**config.mk**
```make
export PLATFORM = asap7
export DESIGN_NAME = vsbc_ctrl_flat
export DESIGN_NICKNAME = d
export VERILOG_FILES = /design/src/rtl/vsbc_pkg.sv /design/src/rtl/vsbc_ctrl_if.sv /design/src/rtl/vsbc.sv /design/src/rtl/vsbc_ctrl.sv /design/src/flat_wrapper.sv
export SDC_FILE = /design/constraint.sdc
export NUM_CORES = 1
export LEC_CHECK = 0
export BUFFER_PORTS_ARGS = -buffer_cell BUFx2_ASAP7_75t_R
export CORE_UTILIZATION = 60
export CORNER = TC
export CTS_BUF_LIST = BUFx4_ASAP7_75t_R
export CTS_CLUSTER_SIZE = 12
export DETAILED_ROUTE_END_ITERATION = 10
export PLACE_DENSITY_LB_ADDON = 0.15
export RECOVER_POWER = 25
export SLEW_MARGIN = 30
export SYNTH_ARGS = -nofsm -noshare
export SYNTH_HDL_FRONTEND = slang
export SYNTH_SLANG_ARGS = --single-unit
```
**constraint.sdc**
```tcl
# times in ps, capacitances in fF
create_clock -name clk -period 740 [get_ports clk]
set_input_delay 111 -clock clk [delete_from_list [all_inputs] [get_ports clk]]
set_output_delay 111 -clock clk [all_outputs]
set_load 1 [all_outputs]
```
**src/rtl/vsbc_pkg.sv**
```systemverilog
// Shared types and helpers for the vsbc run controller.
package vsbc_pkg;

  // Default maximum log2 run length (runs of up to 16 bits).
  localparam int VSBC_LMAX_DEF = 4;

  typedef enum logic [2:0] {
    ST_IDLE,
    ST_CLEAR,
    ST_RUN,
    ST_FLUSH,
    ST_DONE
  } vsbc_ctrl_state_e;

  // True for 1, 2, 4, 8, ...; zero is not a power of two.
  function automatic logic is_pow2(input logic [15:0] v);
    return (v != 16'd0) && ((v & (v - 16'd1)) == 16'd0);
  endfunction

endpackage

```
**src/rtl/vsbc_ctrl_if.sv**
```systemverilog
// Command, bit-stream and result signals of the vsbc run controller.
interface vsbc_ctrl_if #(
  parameter int W    = 6,
  parameter int TW   = 16,
  parameter int LMAX = 4
);
  localparam int LW = $clog2(LMAX + 1);

  logic          start;
  logic [LW-1:0] len_log2;
  logic [W-1:0]  k_init;
  logic          z_valid;
  logic          z;
  logic          z_last;
  logic          z_ready;
  logic          busy;
  logic          done;
  logic [TW-1:0] result;
  logic [LMAX:0] res_len;
  logic          err;

  modport master (
    output start, len_log2, k_init, z_valid, z, z_last,
    input  z_ready, busy, done, result, res_len, err
  );

  modport slave (
    input  start, len_log2, k_init, z_valid, z, z_last,
    output z_ready, busy, done, result, res_len, err
  );
endinterface

```
**src/rtl/vsbc.sv**
```systemverilog
// Scaled bitstream counter. Each cycle the accumulator is optionally halved
// (rshift) and then the scale k_init is added if z is set:
//   bz <= (rshift ? bz >> 1 : bz) + (z ? k_init : 0)
// z=0, rshift=0 leaves the state untouched. The scale is held stable by the
// controller for the whole run; the clear (rst_n) zeroes the accumulator.
module vsbc #(
  parameter int W  = 6,
  parameter int TW = 16
) (
  input  logic          clk,
  input  logic          rst_n,
  input  logic [W-1:0]  k_init,
  input  logic          z,
  input  logic          rshift,
  output logic [TW-1:0] bz
);
  logic [TW-1:0] bz_q;

  // Accumulate scaled bits, halving on each scheduled shift.
  always_ff @(posedge clk or negedge rst_n) begin
    if (!rst_n) begin
      bz_q <= '0;
    end else if (rshift || z) begin
      bz_q <= (rshift ? (bz_q >> 1) : bz_q) + (z ? TW'(k_init) : '0);
    end
  end

  assign bz = bz_q;
endmodule

```
**src/rtl/vsbc_ctrl.sv**
```systemverilog
// Run controller for the vsbc scaled bitstream counter.
// Optional early termination on z_last: define VSBC_CTRL_ET_EN.
//
// state    | meaning
// ---------+-------------------------------------------------------
// ST_IDLE  | waiting for start, no bits accepted
// ST_CLEAR | one-cycle clear of vsbc, beat index reset
// ST_RUN   | accepting bits, rshift at power-of-two beat indices
// ST_FLUSH | final shift (index N), no bit
// ST_DONE  | latch Bz/length/err, raise done next cycle
module vsbc_ctrl
  import vsbc_pkg::*;
#(
  parameter int W    = 6,
  parameter int TW   = 16,
  parameter int LMAX = VSBC_LMAX_DEF
) (
  input  logic       clk,
  input  logic       rst_n,
  vsbc_ctrl_if.slave bus
);
  localparam int LW = $clog2(LMAX + 1);
  localparam int RW = LMAX + 1;

  vsbc_ctrl_state_e state_q, state_d;

  logic [LW-1:0] len_q;
  logic [LW-1:0] len_clamp;
  logic [W-1:0]  k_q;
  logic [RW-1:0] idx_q;
  logic [RW-1:0] n_m1;
  logic          clr_n_q;
  logic          vsbc_rst_n;
  logic          beat_acc;
  logic          et_hit;
  logic          z_in;
  logic          rshift;
  logic [TW-1:0] bz;

  logic          done_q;
  logic [TW-1:0] result_q;
  logic [RW-1:0] res_len_q;
  logic          err_q;

  assign len_clamp = (bus.len_log2 > LW'(LMAX)) ? LW'(LMAX) : bus.len_log2;
  assign n_m1      = (RW'(1) << len_q) - RW'(1);
  assign beat_acc  = (state_q == ST_RUN) && bus.z_valid;

`ifdef VSBC_CTRL_ET_EN
  assign et_hit = bus.z_last;
`else
  assign et_hit = 1'b0;
`endif

  // State register.
  always_ff @(posedge clk or negedge rst_n) begin
    if (!rst_n) state_q <= ST_IDLE;
    else        state_q <= state_d;
  end

  // Next state plus the Z/rshift drive into vsbc; idle cycles are no-ops.
  always_comb begin
    state_d = state_q;
    z_in    = 1'b0;
    rshift  = 1'b0;
    case (state_q)
      ST_IDLE: begin
        if (bus.start) state_d = ST_CLEAR;
      end
      ST_CLEAR: begin
        state_d = ST_RUN;
      end
      ST_RUN: begin
        if (beat_acc) begin
          z_in   = bus.z;
          rshift = is_pow2(16'(idx_q));
          if ((idx_q == n_m1) || et_hit) state_d = ST_FLUSH;
        end
      end
      ST_FLUSH: begin
        rshift  = 1'b1;
        state_d = ST_DONE;
      end
      ST_DONE: begin
        state_d = ST_IDLE;
      end
      default: state_d = ST_IDLE;
    endcase
  end

  // Run parameters latched at start and the beat counter.
  always_ff @(posedge clk or negedge rst_n) begin
    if (!rst_n) begin
      len_q <= '0;
      k_q   <= '0;
      idx_q <= '0;
    end else begin
      if (state_q == ST_IDLE && bus.start) begin
        len_q <= len_clamp;
        k_q   <= bus.k_init;
      end
      if (state_q == ST_CLEAR) idx_q <= '0;
      else if (beat_acc)       idx_q <= idx_q + RW'(1);
    end
  end

  // Registered clear, low exactly during the CLEAR cycle so vsbc sees a glitch-free reset.
  always_ff @(posedge clk or negedge rst_n) begin
    if (!rst_n) clr_n_q <= 1'b1;
    else        clr_n_q <= (state_d != ST_CLEAR);
  end

  assign vsbc_rst_n = rst_n & clr_n_q;

  // Result capture; done pulses the cycle after DONE, as the FSM reaches IDLE.
  always_ff @(posedge clk or negedge rst_n) begin
    if (!rst_n) begin
      done_q    <= 1'b0;
      result_q  <= '0;
      res_len_q <= '0;
      err_q     <= 1'b0;
    end else begin
      done_q <= (state_q == ST_DONE);
      if (state_q == ST_DONE) begin
        result_q  <= bz;
        res_len_q <= idx_q;
`ifdef VSBC_CTRL_ET_EN
        err_q     <= ~is_pow2(16'(idx_q));
`else
        err_q     <= 1'b0;
`endif
      end
    end
  end

  assign bus.z_ready = (state_q == ST_RUN);
  assign bus.busy    = (state_q != ST_IDLE);
  assign bus.done    = done_q;
  assign bus.result  = result_q;
  assign bus.res_len = res_len_q;
  assign bus.err     = err_q;

  vsbc #(
    .W  (W),
    .TW (TW)
  ) u_vsbc (
    .clk    (clk),
    .rst_n  (vsbc_rst_n),
    .k_init (k_q),
    .z      (z_in),
    .rshift (rshift),
    .bz     (bz)
  );
endmodule
```
**src/flat_wrapper.sv**
```systemverilog
// flat-port wrapper written by rule: the top's interface ports become plain ports
module vsbc_ctrl_flat import vsbc_pkg::*;
#(
  parameter int W    = 6,
  parameter int TW   = 16,
  parameter int LMAX = VSBC_LMAX_DEF
)
  (clk, rst_n, bus_start, bus_len_log2, bus_k_init, bus_z_valid, bus_z, bus_z_last, bus_z_ready, bus_busy, bus_done, bus_result, bus_res_len, bus_err);
  vsbc_ctrl_if #(.W(W), .TW(TW), .LMAX(LMAX)) bus_i ();
  input  logic clk;
  input  logic rst_n;
  input wire logic [$bits(bus_i.start)-1:0] bus_start;
  input wire logic [$bits(bus_i.len_log2)-1:0] bus_len_log2;
  input wire logic [$bits(bus_i.k_init)-1:0] bus_k_init;
  input wire logic [$bits(bus_i.z_valid)-1:0] bus_z_valid;
  input wire logic [$bits(bus_i.z)-1:0] bus_z;
  input wire logic [$bits(bus_i.z_last)-1:0] bus_z_last;
  output wire logic [$bits(bus_i.z_ready)-1:0] bus_z_ready;
  output wire logic [$bits(bus_i.busy)-1:0] bus_busy;
  output wire logic [$bits(bus_i.done)-1:0] bus_done;
  output wire logic [$bits(bus_i.result)-1:0] bus_result;
  output wire logic [$bits(bus_i.res_len)-1:0] bus_res_len;
  output wire logic [$bits(bus_i.err)-1:0] bus_err;
  assign bus_i.start = bus_start;
  assign bus_i.len_log2 = bus_len_log2;
  assign bus_i.k_init = bus_k_init;
  assign bus_i.z_valid = bus_z_valid;
  assign bus_i.z = bus_z;
  assign bus_i.z_last = bus_z_last;
  assign bus_z_ready = bus_i.z_ready;
  assign bus_busy = bus_i.busy;
  assign bus_done = bus_i.done;
  assign bus_result = bus_i.result;
  assign bus_res_len = bus_i.res_len;
  assign bus_err = bus_i.err;
  vsbc_ctrl #(.W(W), .TW(TW), .LMAX(LMAX)) u_core (.clk(clk), .rst_n(rst_n), .bus(bus_i));
endmodule
```
==> impl_metrics.toml, run 1 <==
[sta]
slew_headroom = 0.4500
timing.fmax_mhz = 1615
drv_slew = 0
fin_crit_sh = 0.8367
setup-tns-final_ps = 0
finalSetupViolCount = 0
holdWs_ps = 63.41
rsz0062_at_grt = "no"
finalHoldViolCount = 0
worst-slew-pin-transition_ps = 176.0
fin_skew_ps = 5.350
period_minus_slack_ps = 619.2

[grt]
m3_usage = 0.1743
grt_pass1_vias = 3418
use_m2 = 0.1928
grt_max_degree = 44
grt-busiest-layer = "M2"
gr-total-overflow = 0
grt_use_m4 = 0.02158
grt_pass1_wl_um = 1509
grt_usage = 0.08294

[worst_setup_path]
worstPathArrival_ps = 665
startpoint_type = "register"
worstSetupPathType = "register to register"
worstPathMaxFanout = 26
crit_required_ps = 786
end_kind = "register"

[placed_design]
dp_hpwl_um = 675
place.gp.congestion = 0.5568
port_buffers = 37

[power]
vdd_drop_max_uv = 2504
total_leakage_power_nw = 42.81
p_per_area_nw_per_um2 = 8603

[cells_and_area]
antenna_cells = 0
final_cell_mix = "DFFASRHQNx1 (56), TIEHIx1 (56), INVx1 (48)"
fillCellCount = 487
utilization = 0.6773
fin_nets = 497
drive_gt1_frac = 0.3174
syn_to_final_growth_pct = 10.77
multi_input_area_um2 = 29.39
ff_latch_area_um2 = 21.23

[clock_network]
cts_hold_buf = 0
cts_setup_buffers = 0
cts_tree = "done"
clk_pin_slew_ps = 34
cts.sinks = 56
numCtsBuffers = 5
cts-root-buf = "BUFx4"
cts.htree.levels = 2
postCtsResizedCells = 0
clock_latency_ps = 62
clk_path_buf_depth = 2

[die]
die_w_um = 11.59
fp-row-count = 35
die_h_um = 11.59
boundaryPins = 40
die-area_um2 = 134.4
start_util = 0.6115
core-area_um2 = 90.32

[logic_synthesis]
synth_top_flop_cell = "DFFASRHQNx1"
synthCells = 408
async_flop_share = 1.000
avgSynthCellArea_um2 = 0.1354
syn-cell-area_um2 = 55.23
seq_area_frac_synth = 0.3844
synth.distinct_cells = 45
ys_warn_count = 1
synth_top_area_cell = "DFFASRHQNx1"
synth_seq_cells = 56
synth_area_leaders = "DFFASRHQNx1 (38%), NAND2x1 (5.5%), OA21x2 (4.6%)"
synth_top_cell_area_share = 0.3844

[routing]
firstDrtPassIters = 3
via_per_inst = 6.647
postRouteAntennaNets = 0
drtIter0Drc = 117
drt-total-wl_um = 890
wl_per_cell_um = 1.612
drc = 0
routed-via-count = 3669

[run]
max_cap_viol_count = 0

[min_path]
hold_path.class = "primary input to register"

[outcome]
status = "finished, final reports clean"
## synthesized netlist by cell type (all sizes together) (7+ instances only)
cell type / n
AND3: 20
OAI21: 9
BUF: 28
OA21: 25
AOI21: 7
NAND2: 35
AO21: 30
OR2: 15
INV: 48
OR3: 24
NOR2: 16
XNOR2: 15
AND2: 20
DFFASRHQN: 56
## routing by layer
metal	up-vias	wire (um)
M1	1457	-
M2	2011	342
M3	182	456
M4	19	77
M5	0	14
M6	0	0
M7	-	0
## critical path: stages (launching register included)
cell and delay (ps):
DFFASRHQNx1 104, AND4x2 54, XNOR2x2 38, OA33x2 75, AND2x2 41, AOI21x1 17
AND3x1 33, FAx1 30, MAJx2 38, MAJx2 30, MAJx2 33, AOI211x1 42
AO211x2 40, AND3x1 24
## state kept, by name, indices dropped and copies added (netlist names)
| name | cells |
|---|---|
| u_core.bus.result | 16 |
| u_core.u_vsbc.bz | 16 |
| u_core.k_q | 6 |
| u_core.idx_q | 5 |
| u_core.state_q | 3 |
| u_core.clr_n_q | 1 |
| u_core.len_q | 3 |
| u_core.bus.res_len | 5 |
| u_core.bus.done | 1 |
## stage by stage
stage               worst slack (ps)  std cells   power, W  cell area, um^2
floorplan                      175.2        463  0.0004506            57.63
global placement               132.2        544  0.0004773            60.13
detailed placement             125.3        544  0.0004824            60.13
CTS                            121.2        552  0.0005279            61.18
global route                   103.1        552  0.0005479            61.18
finish                         120.8        552  0.0005263            61.18
## cell families after synthesis
| logic type | share of synthesized area |
|---|---|
| other cells | 0.001584 |
| compound gates | 0.2099 |
| flops | 0.3844 |
| fa+ha+maj | 0.01795 |
| buf+inv | 0.08184 |
| xor+xnor | 0.05834 |
| simple gates | 0.2460 |
## worst paths after layout
| check | from | endpoint | slack [ps] | cells after the start |
|---|---|---|---|---|
| setup / recovery | u_core.idx_q[1]$_DFFE_PN0P_ | u_core.u_vsbc.bz[10]$_DFFE_PN0P_ | 121 | 13 |
| hold / removal | bus_k_init[2] | u_core.k_q[2]$_DFFE_PN0P_ | 63 | 2 |
| setup reg to reg | u_core.idx_q[1]$_DFFE_PN0P_ | u_core.u_vsbc.bz[10]$_DFFE_PN0P_ | 121 | 13 |
| hold reg to reg | u_core.bus.result[14]$_DFFE_PN0P_ | u_core.bus.result[14]$_DFFE_PN0P_ | 70 | 2 |
| max in group asynchronous | rst_n | u_core.u_vsbc.bz[9]$_DFFE_PN0P_ | 548 | 2 |
| min in group asynchronous | u_core.clr_n_q$_DFF_PN1_ | u_core.u_vsbc.bz[11]$_DFFE_PN0P_ | 72 | 2 |
## cell type report
class / count / area share
Inverter: 48 / 0.03432
Multi-Input combinational cell: 274 / 0.4805
Sequential cell: 56 / 0.3470
Clock buffer: 5 / 0.008341
Timing Repair Buffer: 39 / 0.04695
Clock inverter: 3 / 0.008818
Tie cell: 57 / 0.04075
Tap cell: 70 / 0.03337
## report_power, final
group	switching, W	internal [W]
logic	0.000143	0.000150
registers	0.0000442	0.000142
clock network	0.0000320	0.0000153
(Power assumes the default switching activity.)
==> run 2: changes to the inputs <==
--- a/config.mk
+++ b/config.mk
@@ -5,6 +5,7 @@
 export SDC_FILE = /design/constraint.sdc
 export NUM_CORES = 1
 export LEC_CHECK = 0
+export ABC_AREA = 1
 export BUFFER_PORTS_ARGS = -buffer_cell BUFx2_ASAP7_75t_R
 export CORE_UTILIZATION = 60
 export CORNER = TC
==> constraint.sdc (replaced) <==
# times in ps, capacitances in fF
create_clock -name clk -period 590 [get_ports clk]
set_input_delay 88.5 -clock clk [delete_from_list [all_inputs] [get_ports clk]]
set_output_delay 88.5 -clock clk [all_outputs]
set_load 1 [all_outputs]
==> run 2 against run 1 <==
Design area about the same. Die area decreased by 1.7%. Highest routed layer unchanged. Clock skew decreased by 0.41 ps. Clock-buffer cell count unchanged. Critical endpoint is now u_core.u_vsbc.bz[15]$_DFFE_PN0P_. Critical path depth increased by 3. Wire length increased by 3.9%. Critical path type unchanged.
==> impl_metrics.toml, run 2 <==
[sta]
timing.fmax_mhz = 1994
drv_slew = 0
worst-slew-pin-transition_ps = 184.7
rsz0062_at_grt = "no"
fin_skew_ps = 4.938
slew_headroom = 0.4229
finalSetupViolCount = 0
holdWs_ps = 43.00
setup-tns-final_ps = 0
fin_crit_sh = 0.8501
period_minus_slack_ps = 501.5
finalHoldViolCount = 0

[worst_setup_path]
crit_family = "simple AND/OR/NAND/NOR gates"
crit_path_max_incr_delay_ps = 95
worstSetupPathType = "register to register"
startpoint_type = "register"
end_kind = "register"
worstPathMaxFanout = 11
worstReg2RegStart = "u_core.idx_q[1]$_DFFE_PN0P_"
crit_top_cell = "NOR2x1"
crit_slowest_cell = "DFFASRHQNx1"
cp_cell_sequence = "NOR2x1, NOR2x1, NOR2x1, NOR2x1, AOI21x1, NAND2x1, AO21x1, INVx1, FAx1, INVx1, OAI21x1, NOR2x1, NAND2x1, AOI21x1, NAND2x1, XNOR2x1"
worstPathArrival_ps = 543
path_buf_inv = 2
startpoint = "u_core.idx_q[1]$_DFFE_PN0P_"
crit_required_ps = 631

[die]
die_w_um = 11.49
die-area_um2 = 132.1
boundaryPins = 40
core-area_um2 = 86.75
die_h_um = 11.49
start_util = 0.6235
fp-row-count = 34

[clock_network]
cts.sinks = 56
clk_path_buf_depth = 2
cts-root-buf = "BUFx4"
cts_hold_buf = 0
postCtsResizedCells = 0
clk_pin_slew_ps = 30
cts_setup_buffers = 0
clock_latency_ps = 59
cts.htree.levels = 2
cts_tree = "done"
numCtsBuffers = 5

[logic_synthesis]
synth_seq_cells = 56
synth_area_leaders = "DFFASRHQNx1 (39%), NOR2x1 (12%), OAI21x1 (9.1%)"
syn-cell-area_um2 = 54.09
async_flop_share = 1.000
synth_most_common_cell = "INVx1"
synth_top_flop_cell = "DFFASRHQNx1"
avgSynthCellArea_um2 = 0.1261
seq_area_frac_synth = 0.3925
synth_top_area_cell = "DFFASRHQNx1"
synth.distinct_cells = 34
synth_top_cell_area_share = 0.3925
synthCells = 429
ys_top_cells_by_count = "INVx1 (76), NOR2x1 (75), DFFASRHQNx1 (56), NAND2x1 (51), OAI21x1 (42)"
ys_warn_count = 1

[cells_and_area]
fillCellCount = 503
final_cell_mix = "INVx1 (76), NOR2x1 (75), DFFASRHQNx1 (56), TIEHIx1 (56), NAND2x1 (51)"
mostFrequentLayoutCell = "INVx1"
drive_gt1_frac = 0.1552
syn_to_final_growth_pct = 13.18
fin_nets = 537
antenna_cells = 0

[routing]
drt-total-wl_um = 925
wl_m4_um = 71
dr_wl_m3_um = 475
drtIter0Drc = 78
postRouteAntennaNets = 0
via_per_inst = 6.219
routed-via-count = 3669
wl_per_cell_um = 1.568
firstDrtPassIters = 2
drc = 0
m2_length_um = 352

[min_path]
hold_path.class = "primary input to register"
hold_start = "bus_len_log2[1]"

[power]
total_leakage_power_nw = 41.48
p_per_area_nw_per_um2 = 9534
vdd_drop_max_uv = 3020

[grt]
grt_max_degree = 41
gr-total-overflow = 0
grt_pass1_wl_um = 1562
grt_pass1_vias = 3443
grt_usage = 0.08791

[run]
max_cap_viol_count = 0

[outcome]
status = "finished, final reports clean"

[placed_design]
dp_hpwl_um = 724.4
place.gp.congestion = 0.5804
port_buffers = 37
==> run 2: cell types whose count changed after synthesis, moves of 15 or more <==
cell / previous run / this run
NAND2x1: 35 / 51
XNOR2x2: 15 / 0
OR3x1: 24 / 4
INVx1: 48 / 76
OAI21x1: 9 / 42
NOR2x1: 16 / 75
OA21x2: 25 / 3
==> run 2: cells by family (layout without fill, tap and decap cells) <==
family,Yosys count,count (layout),share of synthesized area
simple gates,167,167,0.2895
compound gates,103,103,0.2024
buf+inv,92,130,0.08598
flops,56,56,0.3925
xor+xnor,8,8,0.02426
other cells,2,57,0.001617
fa+ha+maj,1,1,0.003774
==> run 2: path summary, 6_finish.rpt <==
check	endpoint	slack, ps	depth (start not counted)
max in group asynchronous	u_core.clr_n_q$_DFF_PN1_	426	2
min in group asynchronous	u_core.u_vsbc.bz[0]$_DFFE_PN0P_	77	3
setup / recovery	u_core.u_vsbc.bz[15]$_DFFE_PN0P_	88	16
hold reg to reg	u_core.u_vsbc.bz[2]$_DFFE_PN0P_	67	1
setup reg to reg	u_core.u_vsbc.bz[15]$_DFFE_PN0P_	88	16
hold / removal	u_core.len_q[1]$_DFFE_PN0P_	43	2
==> run 2: stage by stage <==
stage | util | std cells | total power, W | setup slack [ps] | cell area, um^2
after floorplan | - | 484 | 0.0004876 | 119.9 | 56.50
after global placement | 0.6978 | 582 | 0.0005276 | 97.17 | 60.54
after detailed placement | 0.6978 | 582 | 0.0005339 | 91.93 | 60.54
after CTS | 0.7059 | 590 | 0.0005853 | 91.80 | 61.24
after global routing | 0.7057 | 590 | 0.0006079 | 65.21 | 61.22
final | 0.7057 | 590 | 0.0005837 | 88.47 | 61.22
==> run 2: layer usage <==
| metal | vias to the layer above | part of all wire | global-route usage |
|---|---|---|---|
| M7 | - | 0 | 0 |
| M6 | 0 | 0 | 0 |
| M5 | 0 | 0.028 | 0.02021 |
| M4 | 26 | 0.077 | 0.01623 |
| M3 | 184 | 0.51 | 0.1866 |
| M2 | 2012 | 0.38 | 0.2046 |
| M1 | 1447 | - | - |
==> run 2: cell type report <==
type | count | area, um^2 | share of cell area
clock buffer | 5 | 0.5103 | 0.008335
clock inverter | 3 | 0.1895 | 0.003096
inverter | 80 | 3.572 | 0.05835
multi-input combinational | 279 | 28.12 | 0.4594
sequential | 56 | 21.23 | 0.3467
tap | 68 | 1.983 | 0.03239
tie | 57 | 2.493 | 0.04072
timing repair buffer | 42 | 3.120 | 0.05096
==> run 2: where the power goes <==
part / internal [W] / total (W) / switching [W]
Combinational: 0.000131 / 0.000339 / 0.000208
Sequential: 0.000149 / 0.000192 / 0.0000427
Clock: 0.0000171 / 0.0000522 / 0.0000351
Total: 0.000298 / 0.000584 / 0.000286
==> run 3: changes to the inputs <==
--- a/config.mk
+++ b/config.mk
@@ -6,12 +6,13 @@
 export NUM_CORES = 1
 export LEC_CHECK = 0
 export ABC_AREA = 1
-export BUFFER_PORTS_ARGS = -buffer_cell BUFx2_ASAP7_75t_R
+export CORE_ASPECT_RATIO = 0.7
 export CORE_UTILIZATION = 60
 export CORNER = TC
 export CTS_BUF_LIST = BUFx4_ASAP7_75t_R
 export CTS_CLUSTER_SIZE = 12
 export DETAILED_ROUTE_END_ITERATION = 10
+export DONT_BUFFER_PORTS = 1
 export PLACE_DENSITY_LB_ADDON = 0.15
 export RECOVER_POWER = 25
 export SLEW_MARGIN = 30
==> run 3 against run 2 <==
Critical path depth fell by 2. Register-to-register slack improved by 16 ps. Sequential share of layout area rose by 1.6 points. Largest cell class unchanged. Largest power group unchanged. Highest routed layer unchanged.
==> impl_metrics.toml, run 3 (same netlist as run 2, synthesis figures left out) <==
[routing]
dr_wl_m3_um = 424
firstDrtPassIters = 3
drtIter0Drc = 117
routed-via-count = 3478
postRouteAntennaNets = 0
drc = 0
m2_length_um = 392
wl_per_cell_um = 1.706
via_per_inst = 6.393
drt-total-wl_um = 928
wl_m4_um = 93

[cells_and_area]
multi_input_area_um2 = 28.12
syn_to_final_growth_pct = 8.275
antenna_cells = 0
utilization = 0.6628
drive_gt1_frac = 0.09259
fin_nets = 501
mostFrequentLayoutCell = "INVx1"
ff_latch_area_um2 = 21.23
fillCellCount = 486
final_cell_mix = "INVx1 (76), NOR2x1 (75), DFFASRHQNx1 (56), TIEHIx1 (56), NAND2x1 (51)"

[sta]
worst-slew-pin-transition_ps = 166.6
rsz0062_at_grt = "no"
fin_crit_sh = 0.8224
period_minus_slack_ps = 485.2
setup-tns-final_ps = 0
finalHoldViolCount = 0
fin_skew_ps = 4.804
finalSetupViolCount = 0
slew_headroom = 0.4793
timing.fmax_mhz = 2061
drv_slew = 0

[min_path]
hold_path.class = "primary input to asynchronous set/reset pin"

[clock_network]
clk_path_buf_depth = 2
clock_latency_ps = 61
clk_pin_slew_ps = 32
numCtsBuffers = 5
cts-root-buf = "BUFx4"
postCtsResizedCells = 0
cts_hold_buf = 2
cts_setup_buffers = 0
cts_tree = "done"
cts.sinks = 56
cts.htree.levels = 2

[placed_design]
port_buffers = 0
place.gp.congestion = 0.5856
dp_hpwl_um = 699.3

[die]
die_w_um = 13.35
die-area_um2 = 132.7
core-area_um2 = 88.37
start_util = 0.6121
die_h_um = 9.944
boundaryPins = 40
fp-row-count = 29

[power]
p_per_area_nw_per_um2 = 9694
total_leakage_power_nw = 38.17
vdd_drop_max_uv = 4125

[worst_setup_path]
cp_cell_sequence = "NAND2x2, NOR2x2, XOR2x2, OAI21x1, BUFx3, NOR2x1, OAI21x1, NAND2x1, INVx1, NAND2x1, NOR2x1, OAI21x1, OAI21x1, OAI21x1"
path_buf_inv = 2
startpoint_type = "register"
crit_required_ps = 634
end_kind = "register"
crit_path_max_incr_delay_ps = 99
crit_family = "simple AND/OR/NAND/NOR gates"
worstPathMaxFanout = 23
worstPathArrival_ps = 529
crit_slowest_cell = "DFFASRHQNx1"
worstSetupPathType = "register to register"
crit_top_cell = "OAI21x1"

[grt]
gr-total-overflow = 0
grt_pass1_vias = 3208
grt_max_degree = 38
grt_usage = 0.08921
grt_pass1_wl_um = 1523

[run]
max_cap_viol_count = 0

[outcome]
status = "finished, final reports clean"
[run 3: path summary, 6_finish.rpt]
path,from,to,slack (ps),cells past startpoint
max in group asynchronous,u_core.clr_n_q$_DFF_PN1_,u_core.u_vsbc.bz[12]$_DFFE_PN0P_,477,1
hold / removal,rst_n,u_core.clr_n_q$_DFF_PN1_,12,1
setup / recovery,u_core.idx_q[1]$_DFFE_PN0P_,u_core.u_vsbc.bz[12]$_DFFE_PN0P_,105,14
hold reg to reg,u_core.u_vsbc.bz[2]$_DFFE_PN0P_,u_core.u_vsbc.bz[2]$_DFFE_PN0P_,67,1
min in group clk,bus_k_init[3],u_core.k_q[3]$_DFFE_PN0P_,25,1
setup reg to reg,u_core.idx_q[1]$_DFFE_PN0P_,u_core.u_vsbc.bz[12]$_DFFE_PN0P_,105,14
[run 3: per-layer routing]
| metal | global-route usage | part of all wire | vias up |
|---|---|---|---|
| M6 | 0 | 0 | 0 |
| M4 | 0.02615 | 0.10 | 24 |
| M5 | 0.01626 | 0.019 | 0 |
| M7 | 0 | 0 | - |
| M2 | 0.2301 | 0.42 | 1915 |
| M1 | - | - | 1377 |
| M3 | 0.1655 | 0.46 | 162 |
[run 3: power by group]
part	internal, W	switching (W)	total (W)
Combinational	0.000117	0.000202	0.000319
Clock	0.0000181	0.0000386	0.0000567
Sequential	0.000149	0.0000428	0.000192
Total	0.000284	0.000284	0.000568
[run 3: layout make-up]
type | instances | share of cell area
clock buffer | 5 | 0.008713
tie | 57 | 0.04257
inverter | 80 | 0.06099
multi-input combinational | 279 | 0.4802
clock inverter | 3 | 0.007966
timing repair buffer | 6 | 0.008215
tap | 58 | 0.02888
sequential | 56 | 0.3625
[run 3: through the flow]
| stage | instances | power (W) | setup slack [ps] | hold slack (ps) | cell area, um^2 |
|---|---|---|---|---|---|
| floorplan | 484 | 0.0004876 | 119.9 | 61.83 | 56.50 |
| global placement | 533 | 0.0005073 | 112.0 | 68.04 | 57.37 |
| detailed placement | 533 | 0.0005124 | 106.9 | 67.95 | 57.37 |
| CTS | 543 | 0.0005690 | 108.4 | 0.2354 | 58.50 |
| global route | 544 | 0.0005913 | 85.72 | 11.33 | 58.57 |
| finish | 544 | 0.0005678 | 104.8 | 12.32 | 58.57 |
